[config.mk]
export PLATFORM = ihp-sg13g2
export DESIGN_NAME = seq_scan_ctrl_flat
export DESIGN_NICKNAME = d
export VERILOG_FILES = /design/src/rtl/seq_scan_pkg.sv /design/src/rtl/seq_scan_ctrl_if.sv /design/src/rtl/seq10011_det.sv /design/src/rtl/seq_scan_ctrl.sv /design/src/flat_wrapper.sv
export SDC_FILE = /design/constraint.sdc
export NUM_CORES = 1
export LEC_CHECK = 0
export BUFFER_PORTS_ARGS = -buffer_cell sg13g2_buf_2
export CORE_ASPECT_RATIO = 1.1
export CORE_MARGIN = 35
export CORE_UTILIZATION = 35
export DETAILED_ROUTE_END_ITERATION = 16
export GPL_ROUTABILITY_DRIVEN = 0
export HOLD_SLACK_MARGIN = 0.02
export PLACE_DENSITY = 0.56
export SKIP_CTS_REPAIR_TIMING = 1
export SYNTH_ARGS = -nofsm -noshare
export SYNTH_HDL_FRONTEND = slang
export SYNTH_SLANG_ARGS = --single-unit
[constraint.sdc]
create_clock -name clk -period 1.3 [get_ports clk]
set_input_delay 0.195 -clock clk [delete_from_list [all_inputs] [get_ports clk]]
set_output_delay 0.195 -clock clk [all_outputs]
set_load 0.05 [all_outputs]
[src/rtl/seq_scan_pkg.sv]
// seq_scan_pkg: shared FSM encodings and the 10011 search pattern
// used by seq_scan_ctrl and its detector.
package seq_scan_pkg;

  typedef enum logic [2:0] {
    IDLE,
    CLEAR,
    SHIFT,
    DRAIN,
    DONE
  } state_t;

  // Detector progress: number of pattern bits matched so far.
  typedef enum logic [2:0] {
    D0,
    D1,
    D2,
    D3,
    D4
  } det_state_t;

  localparam logic [4:0] PATTERN = 5'b10011;

endpackage

[src/rtl/seq_scan_ctrl_if.sv]
// seq_scan_ctrl_if: job request/result bundle of seq_scan_ctrl.
// master drives start/data_in/msb_first; slave returns busy/done/results.
interface seq_scan_ctrl_if #(
  parameter int DATA_W = 16,
  parameter int CNT_W  = 5
);
  localparam int POS_W = $clog2(DATA_W);

  logic              start;
  logic [DATA_W-1:0] data_in;
  logic              msb_first;
  logic              busy;
  logic              done;
  logic [CNT_W-1:0]  det_count;
  logic              found;
  logic [POS_W-1:0]  first_pos;

  modport master (
    output start, data_in, msb_first,
    input  busy, done, det_count, found, first_pos
  );

  modport slave (
    input  start, data_in, msb_first,
    output busy, done, det_count, found, first_pos
  );
endinterface

[src/rtl/seq10011_det.sv]
// seq10011_det: non-overlapping Mealy 10011 detector, registered flag.
// Ports: clk, reset/clear (sync, active-high), din, seq_detected.
module seq10011_det
  import seq_scan_pkg::*;
(
  input  logic clk,
  input  logic reset,
  input  logic clear,
  input  logic din,
  output logic seq_detected
);

  det_state_t st, nx;

  // On a mismatch, fall back to the longest pattern prefix that is
  // still a suffix of the bits seen; a full match restarts at D0.
  always_comb begin
    nx = st;
    unique case (st)
      D0: nx = (din == PATTERN[4]) ? D1 : D0;
      D1: nx = (din == PATTERN[3]) ? D2 : D1;
      D2: nx = (din == PATTERN[2]) ? D3 : D1;
      D3: nx = (din == PATTERN[1]) ? D4 : D0;
      D4: nx = (din == PATTERN[0]) ? D0 : D2;
      default: nx = D0;
    endcase
  end

  always_ff @(posedge clk) begin
    if (reset || clear) begin
      st           <= D0;
      seq_detected <= 1'b0;
    end else begin
      st           <= nx;
      seq_detected <= (st == D4) && (din == PATTERN[0]);
    end
  end

endmodule

[src/rtl/seq_scan_ctrl.sv]
// seq_scan_ctrl: scans a captured word bit-serially for 10011, counting hits.
// Ports: clk, reset (sync, active-high), bus (seq_scan_ctrl_if.slave).
module seq_scan_ctrl
  import seq_scan_pkg::*;
#(
  parameter int DATA_W = 16,
  parameter int CNT_W  = 5
) (
  input  logic            clk,
  input  logic            reset,
  seq_scan_ctrl_if.slave  bus
);

  localparam int POS_W = $clog2(DATA_W);
  localparam logic [POS_W-1:0] LAST = POS_W'(DATA_W - 1);

  state_t            state, state_nx;
  logic [DATA_W-1:0] word;
  logic              order;
  logic [POS_W-1:0]  idx;
  logic [CNT_W-1:0]  cnt;
  logic              hit;
  logic [POS_W-1:0]  pos;

  logic              det_clr;
  logic              din;
  logic              flag;
  logic              count_en;
  logic [POS_W-1:0]  hit_pos;

  assign din = order ? word[LAST - idx] : word[idx];

  seq10011_det u_det (
    .clk          (clk),
    .reset        (reset),
    .clear        (det_clr),
    .din          (din),
    .seq_detected (flag)
  );

  // The flag lags its completing bit by one cycle, so a flag seen at
  // index i belongs to bit i-1, and one seen in DRAIN to the last bit.
  always_comb begin
    state_nx = state;
    det_clr  = 1'b0;
    count_en = 1'b0;
    hit_pos  = idx - POS_W'(1);
    unique case (state)
      IDLE: begin
        if (bus.start) state_nx = CLEAR;
      end
      CLEAR: begin
        det_clr  = 1'b1;
        state_nx = SHIFT;
      end
      SHIFT: begin
        count_en = flag && (idx != '0);
        if (idx == LAST) state_nx = DRAIN;
      end
      DRAIN: begin
        count_en = flag;
        hit_pos  = LAST;
        state_nx = DONE;
      end
      DONE: begin
        state_nx = IDLE;
      end
      default: state_nx = IDLE;
    endcase
  end

  always_ff @(posedge clk) begin
    if (reset) begin
      state <= IDLE;
      word  <= '0;
      order <= 1'b0;
      idx   <= '0;
      cnt   <= '0;
      hit   <= 1'b0;
      pos   <= '0;
    end else begin
      state <= state_nx;
      if (state == IDLE && bus.start) begin
        word  <= bus.data_in;
        order <= bus.msb_first;
        cnt   <= '0;
        hit   <= 1'b0;
        pos   <= '0;
      end
      if (state == CLEAR) idx <= '0;
      if (state == SHIFT) idx <= (idx == LAST) ? '0 : idx + POS_W'(1);
      if (count_en) begin
        if (cnt != '1) cnt <= cnt + CNT_W'(1);
        if (!hit) begin
          hit <= 1'b1;
          pos <= hit_pos;
        end
      end
    end
  end

  assign bus.busy      = (state != IDLE);
  assign bus.done      = (state == DONE);
  assign bus.det_count = cnt;
  assign bus.found     = hit;
  assign bus.first_pos = pos;

endmodule

[src/flat_wrapper.sv]
// flat-port wrapper written by rule: the top's interface ports become plain ports
module seq_scan_ctrl_flat import seq_scan_pkg::*;
#(
  parameter int DATA_W = 16,
  parameter int CNT_W  = 5
)
  (clk, reset, bus_start, bus_data_in, bus_msb_first, bus_busy, bus_done, bus_det_count, bus_found, bus_first_pos);
  seq_scan_ctrl_if #(.DATA_W(DATA_W), .CNT_W(CNT_W)) bus_i ();
  input  logic clk;
  input  logic reset;
  input wire logic [$bits(bus_i.start)-1:0] bus_start;
  input wire logic [$bits(bus_i.data_in)-1:0] bus_data_in;
  input wire logic [$bits(bus_i.msb_first)-1:0] bus_msb_first;
  output wire logic [$bits(bus_i.busy)-1:0] bus_busy;
  output wire logic [$bits(bus_i.done)-1:0] bus_done;
  output wire logic [$bits(bus_i.det_count)-1:0] bus_det_count;
  output wire logic [$bits(bus_i.found)-1:0] bus_found;
  output wire logic [$bits(bus_i.first_pos)-1:0] bus_first_pos;
  assign bus_i.start = bus_start;
  assign bus_i.data_in = bus_data_in;
  assign bus_i.msb_first = bus_msb_first;
  assign bus_busy = bus_i.busy;
  assign bus_done = bus_i.done;
  assign bus_det_count = bus_i.det_count;
  assign bus_found = bus_i.found;
  assign bus_first_pos = bus_i.first_pos;
  seq_scan_ctrl #(.DATA_W(DATA_W), .CNT_W(CNT_W)) u_core (.clk(clk), .reset(reset), .bus(bus_i));
endmodule
[ihp-sg13g2_excerpts/config.mk]
# Excerpt of ihp-sg13g2/config.mk
# A value set with ?= is a default, which the design's own settings replace.
export DONT_USE_CELLS += \
sg13g2_lgcp_1 \
sg13g2_sighold \
sg13g2_slgcp_1 \
sg13g2_dfrbp_2
export IO_PLACER_V ?= Metal2
export IO_PLACER_H ?= Metal3
export MIN_ROUTING_LAYER    ?= Metal2
export MAX_ROUTING_LAYER    ?= Metal5
[ihp-sg13g2_excerpts/tech.lef]
# Excerpt of ihp-sg13g2/lef/sg13g2_tech.lef
LAYER Metal2
  TYPE ROUTING ;
  DIRECTION VERTICAL ;
  PITCH 0.48 ;
  WIDTH 0.20 ;
END Metal2
LAYER Metal3
  TYPE ROUTING ;
  DIRECTION HORIZONTAL ;
  PITCH 0.42 ;
  WIDTH 0.20 ;
END Metal3
LAYER Metal4
  TYPE ROUTING ;
  DIRECTION VERTICAL ;
  PITCH 0.48 ;
  WIDTH 0.20 ;
END Metal4
LAYER Metal5
  TYPE ROUTING ;
  DIRECTION HORIZONTAL ;
  PITCH 0.42 ;
  WIDTH 0.20 ;
END Metal5
# Excerpt of ihp-sg13g2/lef/sg13g2_stdcell.lef
SITE CoreSite
  CLASS CORE ;
  SIZE 0.48 BY 3.78 ;
END CoreSite
[ihp-sg13g2_excerpts/setRC.tcl]
# Excerpt of ihp-sg13g2/setRC.tcl
# kohm/um and pF/um, for estimates until the routed wires are extracted.
set_layer_rc -layer Metal2 -resistance 2.53519E-03 -capacitance 1.69121E-04
set_layer_rc -layer Metal3 -resistance 1.54329E-03 -capacitance 1.82832E-04
set_layer_rc -layer Metal4 -resistance 6.31424E-04 -capacitance 1.66454E-04
set_layer_rc -layer Metal5 -resistance 6.84051E-04 -capacitance 8.57431E-05
set_wire_rc -signal -resistance 2.07259E-03 -capacitance 1.73072E-04
set_wire_rc -clock -resistance 2.48603E-03 -capacitance 1.44812E-04
[ihp-sg13g2_excerpts/cells.lib]
/* Parts of the Liberty data used for synthesis and timing (excerpt, values as in the source).
   Cells: for some kinds of gate, the type with the most total area after synthesis of the first
   run. It also covers part of the worst setup path after synthesis of the first run. Some of that
   path's arcs have their delay table, with only the index points near the path's slews and loads.
   Of an arc's conditions, only those that set its delay on the path are kept. The other tables are
   samples, cut to their first index points. Everything else is left out. */
/* ihp-sg13g2/lib/sg13g2_stdcell_typ_1p20V_25C.lib */
library (sg13g2_stdcell_typ_1p20V_25C) {
  delay_model : table_lookup;
  capacitive_load_unit (1,pf);
  leakage_power_unit : "1pW";
  time_unit : "1ns";
  voltage_unit : "1V";
  input_threshold_pct_fall : 50;
  input_threshold_pct_rise : 50;
  nom_temperature : 25;
  nom_voltage : 1.2;
  output_threshold_pct_fall : 50;
  output_threshold_pct_rise : 50;
  slew_lower_threshold_pct_fall : 20;
  slew_lower_threshold_pct_rise : 20;
  slew_upper_threshold_pct_fall : 80;
  slew_upper_threshold_pct_rise : 80;
  operating_conditions (sg13g2_stdcell_typ_1p20V_25C) {
    process : 1;
    temperature : 25;
    voltage : 1.2;
  }
  lu_table_template (TIMING_DELAY_7x7ds1) {
    variable_1 : input_net_transition;
    variable_2 : total_output_net_capacitance;
  }
  power_lut_template (passive_POWER_7x1ds1) {
    variable_1 : input_transition_time;
  }
  cell (sg13g2_a21oi_1) {
    area : 9.072;
    cell_leakage_power : 114.477;
    pin (Y) {
      direction : "output";
      function : "!((A1*A2)+B1)";
      max_capacitance : 0.3;
    }
    pin (A1) {
      direction : "input";
      capacitance : 0.00301392;
      rise_capacitance : 0.00298592;
      fall_capacitance : 0.00304192;
    }
    pin (A2) {
      direction : "input";
      capacitance : 0.00304949;
      rise_capacitance : 0.00309582;
      fall_capacitance : 0.00300316;
    }
    pin (B1) {
      direction : "input";
      capacitance : 0.00287829;
      rise_capacitance : 0.0029488;
      fall_capacitance : 0.00280779;
    }
  }
  cell (sg13g2_a221oi_1) {
    area : 14.5152;
    pin (Y) {
      direction : "output";
      function : "!((A1*A2)+(B1*B2)+C1)";
      max_capacitance : 0.3;
      timing () {
        related_pin : "A2";
        timing_sense : negative_unate;
        timing_type : combinational;
        when : "(A1 * B1 * !B2 * !C1)";
        cell_rise (TIMING_DELAY_7x7ds1) {
          index_1 ("0.0186, 0.0966, 0.174");
          index_2 ("0.001, 0.0234");
          values ( \
            "0.118621, 0.318279", \
            "0.148888, 0.349803", \
            "0.16945, 0.373222" \
          );
        }
      }
    }
    pin (A1) {
      direction : "input";
      capacitance : 0.00296655;
      rise_capacitance : 0.00294125;
      fall_capacitance : 0.00299185;
    }
    pin (A2) {
      direction : "input";
      capacitance : 0.00300247;
      rise_capacitance : 0.00305076;
      fall_capacitance : 0.00295419;
    }
    pin (B1) {
      direction : "input";
      capacitance : 0.00292453;
      rise_capacitance : 0.00291621;
      fall_capacitance : 0.00293285;
    }
    pin (B2) {
      direction : "input";
      capacitance : 0.00302059;
      rise_capacitance : 0.00308525;
      fall_capacitance : 0.00295594;
    }
    pin (C1) {
      direction : "input";
      capacitance : 0.0028559;
      rise_capacitance : 0.00293337;
      fall_capacitance : 0.00277843;
    }
  }
  cell (sg13g2_and4_1) {
    area : 14.5152;
    pin (X) {
      direction : "output";
      function : "(A*B*C*D)";
      max_capacitance : 0.3;
      timing () {
        related_pin : "A";
        timing_sense : positive_unate;
        timing_type : combinational;
        cell_rise (TIMING_DELAY_7x7ds1) {
          index_1 ("0.0186, 0.0966, 0.174");
          index_2 ("0.001, 0.0234, 0.039");
          values ( \
            "0.113783, 0.19665, 0.242218", \
            "0.14386, 0.227413, 0.2729", \
            "0.168425, 0.252895, 0.298685" \
          );
        }
      }
    }
    pin (A) {
      direction : "input";
      capacitance : 0.00236977;
      rise_capacitance : 0.0023564;
      fall_capacitance : 0.00238314;
    }
    pin (B) {
      direction : "input";
      capacitance : 0.00249579;
      rise_capacitance : 0.00253026;
      fall_capacitance : 0.00246131;
    }
    pin (C) {
      direction : "input";
      capacitance : 0.00249119;
      rise_capacitance : 0.00253497;
      fall_capacitance : 0.00244741;
    }
    pin (D) {
      direction : "input";
      capacitance : 0.00249915;
      rise_capacitance : 0.00255237;
      fall_capacitance : 0.00244592;
    }
  }
  cell (sg13g2_buf_16) {
    area : 45.36;
    pin (X) {
      direction : "output";
      function : "A";
      max_capacitance : 4.8;
      timing () {
        related_pin : "A";
        timing_sense : positive_unate;
        timing_type : combinational;
        cell_rise (TIMING_DELAY_7x7ds1) {
          index_1 ("0.0186, 0.0966");
          index_2 ("0.001, 0.3744");
          values ( \
            "0.0559696, 0.129942", \
            "0.09361, 0.168776" \
          );
        }
      }
    }
    pin (A) {
      direction : "input";
      capacitance : 0.0170499;
      rise_capacitance : 0.0173358;
      fall_capacitance : 0.016764;
    }
  }
  cell (sg13g2_dfrbpq_1) {
    area : 48.9888;
    cell_leakage_power : 510.516;
    pin (Q) {
      direction : "output";
      function : "IQ";
      max_capacitance : 0.3;
      timing () {
        related_pin : "CLK";
        timing_sense : non_unate;
        timing_type : rising_edge;
        cell_rise (TIMING_DELAY_7x7ds1) {
          index_1 ("0.0186, 0.0966");
          index_2 ("0.001, 0.0234");
          values ( \
            "0.156312, 0.221556", \
            "0.193883, 0.259702" \
          );
        }
      }
    }
    pin (CLK) {
      direction : "input";
      capacitance : 0.00276968;
      rise_capacitance : 0.00296935;
      fall_capacitance : 0.00253673;
      internal_power () {
        rise_power (passive_POWER_7x1ds1) {
          index_1 ("0.0186, 0.0966");
          values ( \
            "0.0110468, 0.0106605" \
          );
        }
      }
    }
    pin (D) {
      direction : "input";
      capacitance : 0.00141962;
      rise_capacitance : 0.00140953;
      fall_capacitance : 0.00142972;
    }
    pin (RESET_B) {
      direction : "input";
      capacitance : 0.00508666;
      rise_capacitance : 0.00509659;
      fall_capacitance : 0.00507838;
    }
    ff (IQ,IQN) {
      clear : "RESET_B'";
      clocked_on : "CLK";
      next_state : "D";
    }
  }
  cell (sg13g2_mux2_1) {
    area : 18.144;
    cell_leakage_power : 246.339;
    pin (X) {
      direction : "output";
      function : "(!S*A0)+(S*A1)";
      max_capacitance : 0.3;
      timing () {
        related_pin : "A0";
        timing_sense : positive_unate;
        timing_type : combinational;
        cell_fall (TIMING_DELAY_7x7ds1) {
          index_1 ("0.0186, 0.0966, 0.174");
          index_2 ("0.001, 0.0234");
          values ( \
            "0.0971854, 0.171616", \
            "0.128783, 0.204304", \
            "0.152721, 0.23051" \
          );
        }
      }
    }
    pin (A0) {
      direction : "input";
      capacitance : 0.00278055;
      rise_capacitance : 0.00282301;
      fall_capacitance : 0.00273808;
    }
    pin (A1) {
      direction : "input";
      capacitance : 0.00288461;
      rise_capacitance : 0.0029269;
      fall_capacitance : 0.00284232;
    }
    pin (S) {
      direction : "input";
      capacitance : 0.00505031;
      rise_capacitance : 0.00509659;
      fall_capacitance : 0.00500403;
    }
  }
  cell (sg13g2_nand2_1) {
    area : 7.2576;
    cell_leakage_power : 81.2456;
    pin (Y) {
      direction : "output";
      function : "!(A*B)";
      max_capacitance : 0.3;
    }
    pin (A) {
      direction : "input";
      capacitance : 0.00288593;
      rise_capacitance : 0.00292764;
      fall_capacitance : 0.00284422;
    }
    pin (B) {
      direction : "input";
      capacitance : 0.00297812;
      rise_capacitance : 0.00309603;
      fall_capacitance : 0.0028602;
    }
  }
  cell (sg13g2_nor2_1) {
    area : 7.2576;
    cell_leakage_power : 82.9235;
    pin (Y) {
      direction : "output";
      function : "!(A+B)";
      max_capacitance : 0.3;
    }
    pin (A) {
      direction : "input";
      capacitance : 0.00304068;
      rise_capacitance : 0.00301218;
      fall_capacitance : 0.00306918;
    }
    pin (B) {
      direction : "input";
      capacitance : 0.00291906;
      rise_capacitance : 0.00299277;
      fall_capacitance : 0.00284534;
    }
  }
  cell (sg13g2_or2_2) {
    area : 10.8864;
    pin (X) {
      direction : "output";
      function : "(A+B)";
      max_capacitance : 0.6;
      timing () {
        related_pin : "A";
        timing_sense : positive_unate;
        timing_type : combinational;
        cell_rise (TIMING_DELAY_7x7ds1) {
          index_1 ("0.0966, 0.174");
          index_2 ("0.001, 0.0468");
          values ( \
            "0.108122, 0.1805", \
            "0.136502, 0.211023" \
          );
        }
      }
    }
    pin (A) {
      direction : "input";
      capacitance : 0.00245609;
      rise_capacitance : 0.00244437;
      fall_capacitance : 0.00246782;
    }
    pin (B) {
      direction : "input";
      capacitance : 0.00228363;
      rise_capacitance : 0.00233603;
      fall_capacitance : 0.00223122;
    }
  }
}
* Word-level counts from Yosys, hierarchy flattened
Index checks and enable logic that the tools add are counted.
** Word-level totals
- Flip-flop bits (word level) :: 38
- Output and inout bits :: 12
- Logic and storage cells :: 66
** Operators by class
- $add $sub $neg :: 4
- Magnitude comparators :: 2
- Eq/ne operators :: 12
- Muxes and demuxes :: 29
- Reduce and logical (&&, ||, !) cells :: 10
** Operator list (number)
- $mux 4 :: 7
- $mux 5 :: 3
- $pmux 3 s5 :: 1
- $eq 3x2->1 const B :: 4
- $pmux 3 s4 :: 1
- $lt 4x5->1 const B :: 2
- $mux 3 :: 3
- $bmux 1 s4 :: 2
- $mux 1 :: 8
- $eq 3x1->1 const B :: 2
- $eq 3x3->1 const B :: 2
- $logic_not 3->1 :: 2
- $mux 2 :: 3
- $add 5x1->5 const B :: 1
- $ne 5x5->1 const B :: 1
- $add 4x1->4 const B :: 1
- $eq 4x4->1 const B :: 1
- $reduce_bool 4->1 :: 1
- $sub 4x1->4 const B :: 1
- $sub 4x4->4 const A :: 1
- $logic_and 1x1->1 :: 3
- $reduce_bool 3->1 :: 1
- $ne 2x1->1 const B :: 1
- $ne 2x2->1 const B :: 1
- other kinds (4) :: 4

* Depth between registers and ports, before layout
Gate-level depths: netlist of the first run.
- Word-level depth :: 6
- Depth in mapped cells :: 7
- Depth with buffers taken out :: 5

* Modules after synthesis
From an unflattened synthesis of the first run, not the netlist that was laid out.
** Second synthesis, totals
- Cells, all modules :: 226
- Area total of the unflattened synthesis :: 3871.9 um^2
** By module, submodules not included
- seq_scan_ctrl :: instances 1, cells an instance 210, area each 3539.9 um^2, seq. area each 1665.6 um^2
- seq10011_det :: instances 1, cells an instance 16, area each 332.0 um^2, seq. area each 196.0 um^2

* Least setup slack after synthesis of the first run
Ideal clock, no wire load.
- Kind :: reg2reg
- Start :: reg u_core.idx[2]
- End :: reg u_core.u_det.st[1]
- Arrival :: 1029 ps
- Data required time :: 1180 ps
- Slack :: 151 ps
- Cell stages (with the launch flop) :: 8
- Path buffers :: 2
- Clock period less this slack :: 1149 ps
- Cell sequence :: dfrbpq_1 > buf_16 > buf_16 > mux2_1 > mux2_1 > a221oi_1 > or2_2 > and4_1
** Between the ends
- Cells in the longest elaborated chain, start to end :: 6
- Elaborated cells on any way between the ends :: 10
** Ends and longest elaborated chain
- from (decl) :: line seq_scan_ctrl.sv:20 : logic [POS_W-1:0] idx;
- from (signal assigned) :: line seq_scan_ctrl.sv:91 : if (state == SHIFT) idx <= (idx == LAST) ? '0 : idx + POS_W'(1);
- $sub 4x4->4 :: line seq_scan_ctrl.sv:31 : assign din = order ? word[LAST - idx] : word[idx];
- $bmux 1 s4 :: line seq_scan_ctrl.sv:31
- $mux 1 (not written as such) :: line seq_scan_ctrl.sv:31
- $mux 1 * :: line seq_scan_ctrl.sv:31
- $mux 2 (on tied branches) :: line seq10011_det.sv:24, seq10011_det.sv:21, seq10011_det.sv:22
- $pmux 3 s5 * :: line seq10011_det.sv:19 : unique case (st)
- to (signal assigned) :: line seq10011_det.sv:34 : st <= nx;
- to (decl) :: line seq10011_det.sv:13 : det_state_t st, nx;
Mark *: on every way between the ends. The rest lies on a longest branch, timed or not. The select of a mux whose other input is x is not followed.
A chain may end at the register's enable or synchronous reset.

* Worst setup path after layout of the first run
Same ends and word-level chain as after synthesis.

* Use of the excerpt's cells after synthesis of the first run
** Instances and area
- dfrbpq_1 :: number 38, area of all instances 1861.6 um^2
- nand2_1 :: number 45, area of all instances 326.6 um^2
- a21oi_1 :: number 32, area of all instances 290.3 um^2
- mux2_1 :: number 14, area of all instances 254.0 um^2
- nor2_1 :: number 17, area of all instances 123.4 um^2
- buf_16 :: number 2, area of all instances 90.7 um^2
- a221oi_1 :: number 1, area of all instances 14.5 um^2
- and4_1 :: number 1, area of all instances 14.5 um^2
- or2_2 :: number 1, area of all instances 10.9 um^2
- types not in the excerpt (24) :: number 97, area of all instances 1039.4 um^2
- all cells :: number 248, area of all instances 4025.9 um^2

* Cell delays on the worst setup path before layout of the first run
Ideal clock, no wire load.
** Launch
- Kind :: reg2reg
- Launch clock arrival :: 0.0000 ns
** Arc by arc
- dfrbpq_1 :: arc CLK->Q, transitions rise->rise, input slew 0.0000 ns, fanout 1, load 0.0173 pF, arc delay 0.1948 ns
- buf_16 :: arc A->X, transitions rise->rise, input slew 0.0798 ns, fanout 5, load 0.0353 pF, arc delay 0.0924 ns
- buf_16 :: arc A->X, transitions rise->rise, input slew 0.0255 ns, fanout 10, load 0.0442 pF, arc delay 0.0679 ns
- mux2_1 :: arc S->X, transitions rise->fall, input slew 0.0252 ns, fanout 1, load 0.0027 pF, arc delay 0.1466 ns
- mux2_1 :: arc A0->X, transitions fall->fall, input slew 0.0348 ns, fanout 1, load 0.0030 pF, arc delay 0.1103 ns
- a221oi_1 :: arc A2->Y, transitions fall->rise, input slew 0.0353 ns, fanout 2, load 0.0050 pF, arc delay 0.1612 ns
- or2_2 :: arc A->X, transitions rise->rise, input slew 0.1337 ns, fanout 3, load 0.0083 pF, arc delay 0.1335 ns
- and4_1 :: arc A->X, transitions rise->rise, input slew 0.0357 ns, fanout 1, load 0.0014 pF, arc delay 0.1219 ns
** End of the path
- Arrival :: 1.0286 ns
- Data required time :: 1.1798 ns
- Slack :: 0.1512 ns

==> results of run 1 <==
## worst max-delay path: cells and delay by family, from the launching register on
family	cells	cell delay, ps
flip-flops	1	200
AND/OR/NAND/NOR	3	380
multiplexers	2	370
buffers and inverters	1	140
## per-stage QoR
step                setup slack [ps]  hold slack (ps)  instances  instance area [um^2]
finish                          88.4              134        336                  4720
global route                    27.6              103        336                  4720
CTS                             93.8              116        336                  4720
detailed placement               111              292        325                  4580
global placement                 138              289        325                  4580
floorplan                        151              285        285                  4290
## routing by layer
metal | global-route usage | share of wire
Metal5 | 0 | 0
Metal4 | 0 | 0.015
Metal3 | 0.0550 | 0.44
Metal2 | 0.0821 | 0.55
## worst max path at each step
stage                       start                      end  slack [ps]  cells past startpoint
floorplan           u_core.idx[2]       u_core.u_det.st[1]         150                      7
global route        u_core.idx[1]  u_core.bus.det_count[1]          30                      5
global placement    u_core.idx[2]       u_core.u_det.st[1]         140                      6
detailed placement  u_core.idx[2]       u_core.u_det.st[1]         110                      6
finish              u_core.idx[2]       u_core.u_det.st[1]          90                      6
CTS                 u_core.idx[2]       u_core.u_det.st[1]          90                      6
## cells by family after synthesis
kind of cell | share of synthesized area
AND/OR/NAND/NOR | 0.225
AO/OA/AOI/OAI | 0.127
flip-flops | 0.462
buffers and inverters | 0.0649
multiplexers | 0.101
XOR/XNOR | 0.0180
other | 0.00180
## synthesized netlist by cell type (all sizes together)
master  number  area, um^2
a21o         3        38.1
nand4        3        32.7
a22oi        7        75.9
a221oi       1        14.5
and4         1        14.5
dfrbpq      38        1860
nor2        17         123
mux2        14         254
nand3b       2        25.4
o21ai       10        90.7
nor3         9        81.6
xor2         1        14.5
nand3        5        45.4
buf         14         194
nand2b       5        45.4
nand2       46         337
a21oi       32         290
or4          1        14.5
nor4         2        21.8
inv         12        67.1
nor2b        6        54.4
and2         4        36.3
or2          1        10.9
xnor2        4        58.1
or3          2        25.4
and3         3        38.1
mux4         4         152
tiehi        1        7.26
## layout make-up
type                            count  area (um^2)
Fill cell                         722         6430
Multi-Input combinational cell    183         1900
Sequential cell                    38         1860
Timing Repair Buffer               54          479
Tie cell                           38          276
Clock buffer                        9          131
Inverter                           12         67.1
Clock inverter                      2         10.9
## report_power, final
group / internal [mW] / switching, mW
clock network: 0.258 / 0.267
logic: 0.113 / 0.134
registers: 1.64 / 0.0351
total: 2.02 / 0.435
## registers in the layout, summed over array words and instances (netlist names)
name and flops:
u_core.bus.first_pos 4, u_core.u_det.st 3, u_core.bus.found 1, u_core.order 1, u_core.u_det.seq_detected 1, u_core.state 3
u_core.idx 4, u_core.word 16, u_core.bus.det_count 5
==> results.yml, run 1 <==
outcome:
  status: "finished clean"
worst_setup_path:
  crit_arrival_ps: 1320
  r2r_cells: 6
  endpoint_kind: "flip-flop"
  reg2reg_slack_ps: 90
  required_ps: 1410
  crit_path_max_incr_delay_ps: 200
  crit_chain: "buf_2, mux2_1, mux4_1, or3_1, nand3_1, and4_1"
  reg2reg_to: "u_core.u_det.st[1]"
  critPathMaxFanout: 8
  worstSetupPathType: "flip-flop to flip-flop"
  critPathSlowestCell: "dfrbpq_1"
  reg2reg_from: "u_core.idx[2]"
  cp-start-kind: "flip-flop"
cts:
  clock_latency_ps: 230
  cts_root_buffer: "buf_4"
  cts.path.max_buffers: 2
  clock_sinks: 38
  cts_buffers: 9
  htreeDepth: 3
  clkSlewWorstSetupHoldPaths_ps: 40
  cts_tree: "built"
timing:
  slew_headroom: 0.900
  tns_ps: 0
  finalSetupViolCount: 0
  period_needed_ps: 1210
  hold_viol: 0
  drv_fanout: 0
  rsz0062_at_grt: "false"
  tightestPinTransition_ps: 250
  maxSlewViolCount: 0
  clock.fmax_mhz: 825
  finClkSkew_ps: 4.02
  period_share: 0.932
route:
  drc_errors: 0
  routed_wl_um: 7440
  dr.first_iter.drc_count: 52
  wl_metal2_um: 4060
  num_vias: 1802
  drtPass1Iterations: 4
  ant_nets: 0
  wl_metal4_um: 110
  via_per_inst: 5.36
  metal3_wirelength_um: 3260
  wl_per_cell_um: 22.1
logic_synthesis:
  ys_seq_area_frac: 0.462
  netlist_instances: 248
  yosysWarnings: 1
  synth_area_um2: 4030
  synth_cell_types: 33
  avgSynthCellArea_um2: 16.2
  ys_ff_latch: 38
min_path:
  hold_class: "primary input to flip-flop"
  min_to: "u_core.word[8]"
  hold-path-cell-count: 3
  hp-start: "bus_data_in[8]"
grt:
  grt_pass1_wl_um: 11600
  grt_start_max_net_pins: 9
  first_global_vias: 1870
  antenna_found_initial: 0
  gr-total-overflow: 0
  grt_use_total: 0.0337
cells_and_area:
  layout_common_cells: "nand2_1, dfrbpq_1, tiehi"
  synthToLayoutAreaGrowth_pct: 17.3
  diodes: 0
  final_util: 0.423
  layout.nets: 356
  drive_gt1_frac: 0.146
  final_common_cell: "nand2_1"
die:
  die_w_um: 172
  start_util: 0.361
  tapCellCount: 0
  rows: 29
  die_area_um2: 31400
  core-area_um2: 11200
  io_pins: 32
  die_y_um: 182
run:
  cap_violations: 0
pwr:
  irDropWorstVdd_mv: 5.04
  power_leakage_nw: 414
  powerDensity_nw_per_um2: 519
  power_mw: 2.45
placement:
  place_hpwl_um: 6020
  port_buffers: 31
Note: power is estimated with default switching activity, not from simulation.
==> inputs of run 2 (changes only) <==
--- a/config.mk
+++ b/config.mk
@@ -6,13 +6,14 @@
 export NUM_CORES = 1
 export LEC_CHECK = 0
 export BUFFER_PORTS_ARGS = -buffer_cell sg13g2_buf_2
-export CORE_ASPECT_RATIO = 1.1
+export CORE_ASPECT_RATIO = 0.5
 export CORE_MARGIN = 35
-export CORE_UTILIZATION = 35
+export CORE_UTILIZATION = 30
 export DETAILED_ROUTE_END_ITERATION = 16
 export GPL_ROUTABILITY_DRIVEN = 0
 export HOLD_SLACK_MARGIN = 0.02
-export PLACE_DENSITY = 0.56
+export MAX_ROUTING_LAYER = Metal4
+export PLACE_DENSITY = 0.5
 export SKIP_CTS_REPAIR_TIMING = 1
 export SYNTH_ARGS = -nofsm -noshare
 export SYNTH_HDL_FRONTEND = slang
==> run 2 against run 1 <==
Effect of this change:
- wire length is 5.7% higher
- via count up 1.5%
- critical endpoint is now u_core.bus.det_count[3]
- maximum frequency is essentially flat
- sequential share of layout area down 0.51 points
- final area increased by 1.3%
- highest routed layer unchanged
- die area grew 13%
- hold slack improved by 57 ps
- power increased by 12%
- cell count decreased by 0.30%
- core utilization shrank 3.7 points
==> results.yml, run 2 (synthesis gave the netlist of run 1 again) <==
outcome:
  status: "finished clean"
grt:
  first_global_vias: 2040
  grt_pass1_wl_um: 12500
  grt_use_metal3: 0.0566
  grt_use_metal4: 0
  gr-total-overflow: 0
  grt_use_total: 0.0421
  grt.metal2_usage: 0.0661
  antenna_found_initial: 0
  busiest_layer: "Metal2"
  grt_start_max_net_pins: 9
die:
  die_area_um2: 35500
  tapCellCount: 0
  die_y_um: 152
  die_w_um: 234
  start_util: 0.325
  core-area_um2: 12400
  io_pins: 32
  rows: 20
pwr:
  clock_power_share: 0.297
  p_seq_frac: 0.612
  power_leakage_nw: 491
  power_mw: 2.75
  p_switching_mw: 0.478
  irDropWorstVdd_mv: 7.53
  p_sw_frac: 0.174
  powerDensity_nw_per_um2: 575
  pwr-share-comb: 0.091
  internal_power_mw: 2.27
cells_and_area:
  layout.nets: 355
  final_common_cell: "nand2_1"
  synthToLayoutAreaGrowth_pct: 18.8
  final_util: 0.387
  top_register: "u_core.word"
  diodes: 0
  layout_common_cells: "nand2_1, dfrbpq_1, tiehi"
  largest_reg_flops: 16
  drive_gt1_frac: 0.134
  nFillCells: 806
min_path:
  hold_class: "primary input to flip-flop"
timing:
  clock.fmax_mhz: 825
  slew_headroom: 0.900
  maxSlewViolCount: 0
  period_share: 0.933
  hold_viol: 0
  drv_fanout: 0
  tns_ps: 0
  tightestPinTransition_ps: 250
  period_needed_ps: 1210
  rsz0062_at_grt: "false"
  finClkSkew_ps: 1.76
  finalSetupViolCount: 0
route:
  via_per_inst: 5.46
  drtPass1Iterations: 4
  wl_per_cell_um: 23.5
  drc_errors: 0
  ant_nets: 0
  routed_wl_um: 7860
  num_vias: 1829
  dr.first_iter.drc_count: 84
cts:
  clock_sinks: 38
  cts.path.max_buffers: 2
  clkSlewWorstSetupHoldPaths_ps: 30
  cts_root_buffer: "buf_8"
  cts_buffers: 9
  clock_latency_ps: 170
  cts_tree: "built"
  htreeDepth: 3
worst_setup_path:
  endpoint_kind: "flip-flop"
  worstSetupPathType: "flip-flop to flip-flop"
  cp-start-kind: "flip-flop"
  crit_chain: "buf_1, nor3_1, a21o_1, nor4_1, mux2_1, and2_1"
  crit_path_max_incr_delay_ps: 200
  required_ps: 1360
  crit_arrival_ps: 1270
  critPathMaxFanout: 7
  critPathSlowestCell: "mux2_1"
run:
  cap_violations: 0
placement:
  place_hpwl_um: 6420
  port_buffers: 31
-- run 2: critical path: cells and delay by family (launching register included) --
kind | cells | cell delay, ps
compound gates | 1 | 180
buf+inv | 1 | 160
flops | 1 | 190
mux | 1 | 200
simple gates | 3 | 370
-- run 2: final timing paths --
path | endpoint | slack (ps) | cells past startpoint | start
hold reg to reg | u_core.bus.first_pos[0] | 310 | 2 | u_core.bus.first_pos[0]
setup / recovery | u_core.bus.det_count[3] | 90 | 6 | u_core.idx[2]
hold / removal | u_core.word[15] | 190 | 3 | bus_data_in[15]
setup reg to reg | u_core.bus.det_count[3] | 90 | 6 | u_core.idx[2]
-- run 2: power by group through the flow --
stage / Combinational [mW] / Clock [mW] / Sequential, mW
after global routing: 0.280 / 0.892 / 1.69
after global placement: 0.247 / 0 / 1.70
after floorplan: 0.181 / 0 / 1.68
after detailed placement: 0.251 / 0 / 1.70
final: 0.250 / 0.818 / 1.68
after CTS: 0.252 / 0.852 / 1.68
-- run 2: area by class of cell --
type,count,area (um^2),share of cell area
clock inverter,2,10.9,0.00228
tie,38,276,0.0577
timing repair buffer,53,459,0.0960
inverter,12,67.1,0.0140
clock buffer,9,212,0.0444
multi-input combinational,183,1900,0.396
sequential,38,1860,0.389
-- run 2: through the flow --
| stage | instance area [um^2] | hold WS [ps] | setup WS (ps) | cells |
|---|---|---|---|---|
| final | 4780 | 191 | 87.7 | 335 |
| after global routing | 4780 | 182 | 1.22 | 335 |
| after CTS | 4780 | 178 | 73.1 | 335 |
| after detailed placement | 4560 | 299 | 79.1 | 324 |
| after global placement | 4560 | 292 | 69.6 | 324 |
| after floorplan | 4290 | 285 | 151 | 285 |
-- run 2: layer usage --
layer | wire [um] | share of wire
Metal5 | 0 | 0
Metal4 | 70 | 0.0089
Metal3 | 3960 | 0.50
Metal2 | 3830 | 0.49
==> inputs of run 3 (changes only) <==
--- a/config.mk
+++ b/config.mk
@@ -11,6 +11,7 @@
 export CORE_UTILIZATION = 30
 export DETAILED_ROUTE_END_ITERATION = 16
 export GPL_ROUTABILITY_DRIVEN = 0
+export GPL_TIMING_DRIVEN = 0
 export HOLD_SLACK_MARGIN = 0.02
 export MAX_ROUTING_LAYER = Metal4
 export PLACE_DENSITY = 0.5
==> run 3 against run 2 <==
Effect of this change:
- non-clock buffer count grew 16
- power grew 1.2%
- core utilization grew 2.3 points
- global-route usage grew 0.16 points
- combinational power grew 13%
- die area is the same
- sequential power is essentially flat
- critical path depth grew 1
- critical endpoint is now u_core.u_det.st[1]
- largest cell class unchanged
- largest power group unchanged
==> results.yml, run 3 (synthesis gave the netlist of run 1 again) <==
route:
  num_vias: 1918
  wl_per_cell_um: 23.9
  metal3_wirelength_um: 4230
  wl_metal2_um: 4070
  routed_wl_um: 8400
  wl_metal4_um: 94
  ant_nets: 0
  via_per_inst: 5.46
  dr.first_iter.drc_count: 43
  drtPass1Iterations: 4
  drc_errors: 0
cells_and_area:
  diodes: 0
  drive_gt1_frac: 0.177
  layout.nets: 371
  final_util: 0.410
  postLayoutCellArea_um2: 5070
  final-seq-area_um2: 1870
  multi_input_area_um2: 1900
  largest_reg_flops: 16
  final_common_cell: "nand2_1"
  synthToLayoutAreaGrowth_pct: 25.9
  top_register: "u_core.word"
  nFillCells: 795
  fin_cells: 351
  layout_common_cells: "nand2_1, tiehi, dfrbpq_1"
worst_setup_path:
  crit_path_max_incr_delay_ps: 210
  critical-path-top-delay-family: "simple AND/OR/NAND/NOR gates"
  endpoint_kind: "flip-flop"
  critPathMaxFanout: 3
  crit_chain: "buf_16, buf_1, mux2_1, mux4_1, nand3b_1, nand3_1, and4_1"
  cp-start-kind: "flip-flop"
  crit_buf_inv: 2
  worstSetupPathType: "flip-flop to flip-flop"
  critPathSlowestCell: "dfrbpq_2"
  crit_arrival_ps: 1280
  required_ps: 1350
timing:
  period_needed_ps: 1230
  hold_viol: 0
  rsz0062_at_grt: "true"
  drv_fanout: 0
  setup_ws_ps: 69.6
  slew_headroom: 0.890
  finalSetupViolCount: 0
  tightestPinTransition_ps: 275
  period_share: 0.946
  finClkSkew_ps: 1.57
  clock.fmax_mhz: 813
  maxSlewViolCount: 0
  worst_hold_slack_ps: 190
  tns_ps: 0
die:
  die_area_um2: 35500
  start_util: 0.325
  die_w_um: 234
  tapCellCount: 0
  rows: 20
  die_y_um: 152
  io_pins: 32
  core-area_um2: 12400
cts:
  cts.path.max_buffers: 2
  htreeDepth: 3
  clock_sinks: 38
  cts_buffers: 9
  clock_latency_ps: 170
  clkSlewWorstSetupHoldPaths_ps: 30
  cts_root_buffer: "buf_8"
  cts_tree: "built"
placement:
  placed_area_um2: 4680
  dpl_worst_slack_ps: -394
  port_buffers: 31
  placed_cells: 330
  place_hpwl_um: 6720
pwr:
  pwr-share-comb: 0.101
  power_mw: 2.78
  powerDensity_nw_per_um2: 549
  clock_power_share: 0.296
  p_sw_frac: 0.176
  p_switching_mw: 0.491
  internal_power_mw: 2.29
  irDropWorstVdd_mv: 3.99
  power_leakage_nw: 477
  p_seq_frac: 0.603
grt:
  first_global_vias: 2047
  antenna_found_initial: 0
  gr-total-overflow: 0
  grt_start_max_net_pins: 9
  grt_pass1_wl_um: 12900
  grt_use_total: 0.0436
outcome:
  status: "finished clean"
min_path:
  hold_class: "primary input to flip-flop"
run:
  cap_violations: 0
-- run 3: metal layers --
layer / GRT usage / part of all wire
Metal3: 0.0580 / 0.50
Metal2: 0.0696 / 0.48
Metal5: - / 0
Metal4: 0 / 0.011
-- run 3: tightest hold or removal path, delay by kind of cell --
family / cells / cell delay (ps)
buffers and inverters: 1 / 60
AND/OR/NAND/NOR: 1 / 30
AO/OA/AOI/OAI: 1 / 50
-- run 3: path summary, 6_finish.rpt --
check / startpoint / end / slack, ps / depth (start not counted)
worst max-delay path: u_core.idx[2] / u_core.u_det.st[1] / 70 / 7
worst min-delay path: bus_msb_first / u_core.order / 190 / 3
worst max register to register: u_core.idx[2] / u_core.u_det.st[1] / 70 / 7
worst min register to register: u_core.bus.first_pos[0] / u_core.bus.first_pos[0] / 290 / 2
-- run 3: power by group through the flow --
stage / clock network (mW) / registers, mW / logic [mW]
after floorplan: 0 / 1.68 / 0.181
after global placement: 0 / 1.69 / 0.245
after global routing: 0.890 / 1.68 / 0.315
after CTS: 0.850 / 1.68 / 0.262
after detailed placement: 0 / 1.69 / 0.261
final: 0.824 / 1.68 / 0.282
-- run 3: layout make-up --
| cell class | instances | area share |
|---|---|---|
| inverters | 12 | 0.0140 |
| clock buffers | 9 | 0.0419 |
| repair buffers | 57 | 0.114 |
| plain buffers | 12 | 0.0304 |
| tie cells | 38 | 0.0544 |
| clock inverters | 2 | 0.00215 |
| flip-flops and latches | 38 | 0.368 |
| multi-input cells | 183 | 0.375 |
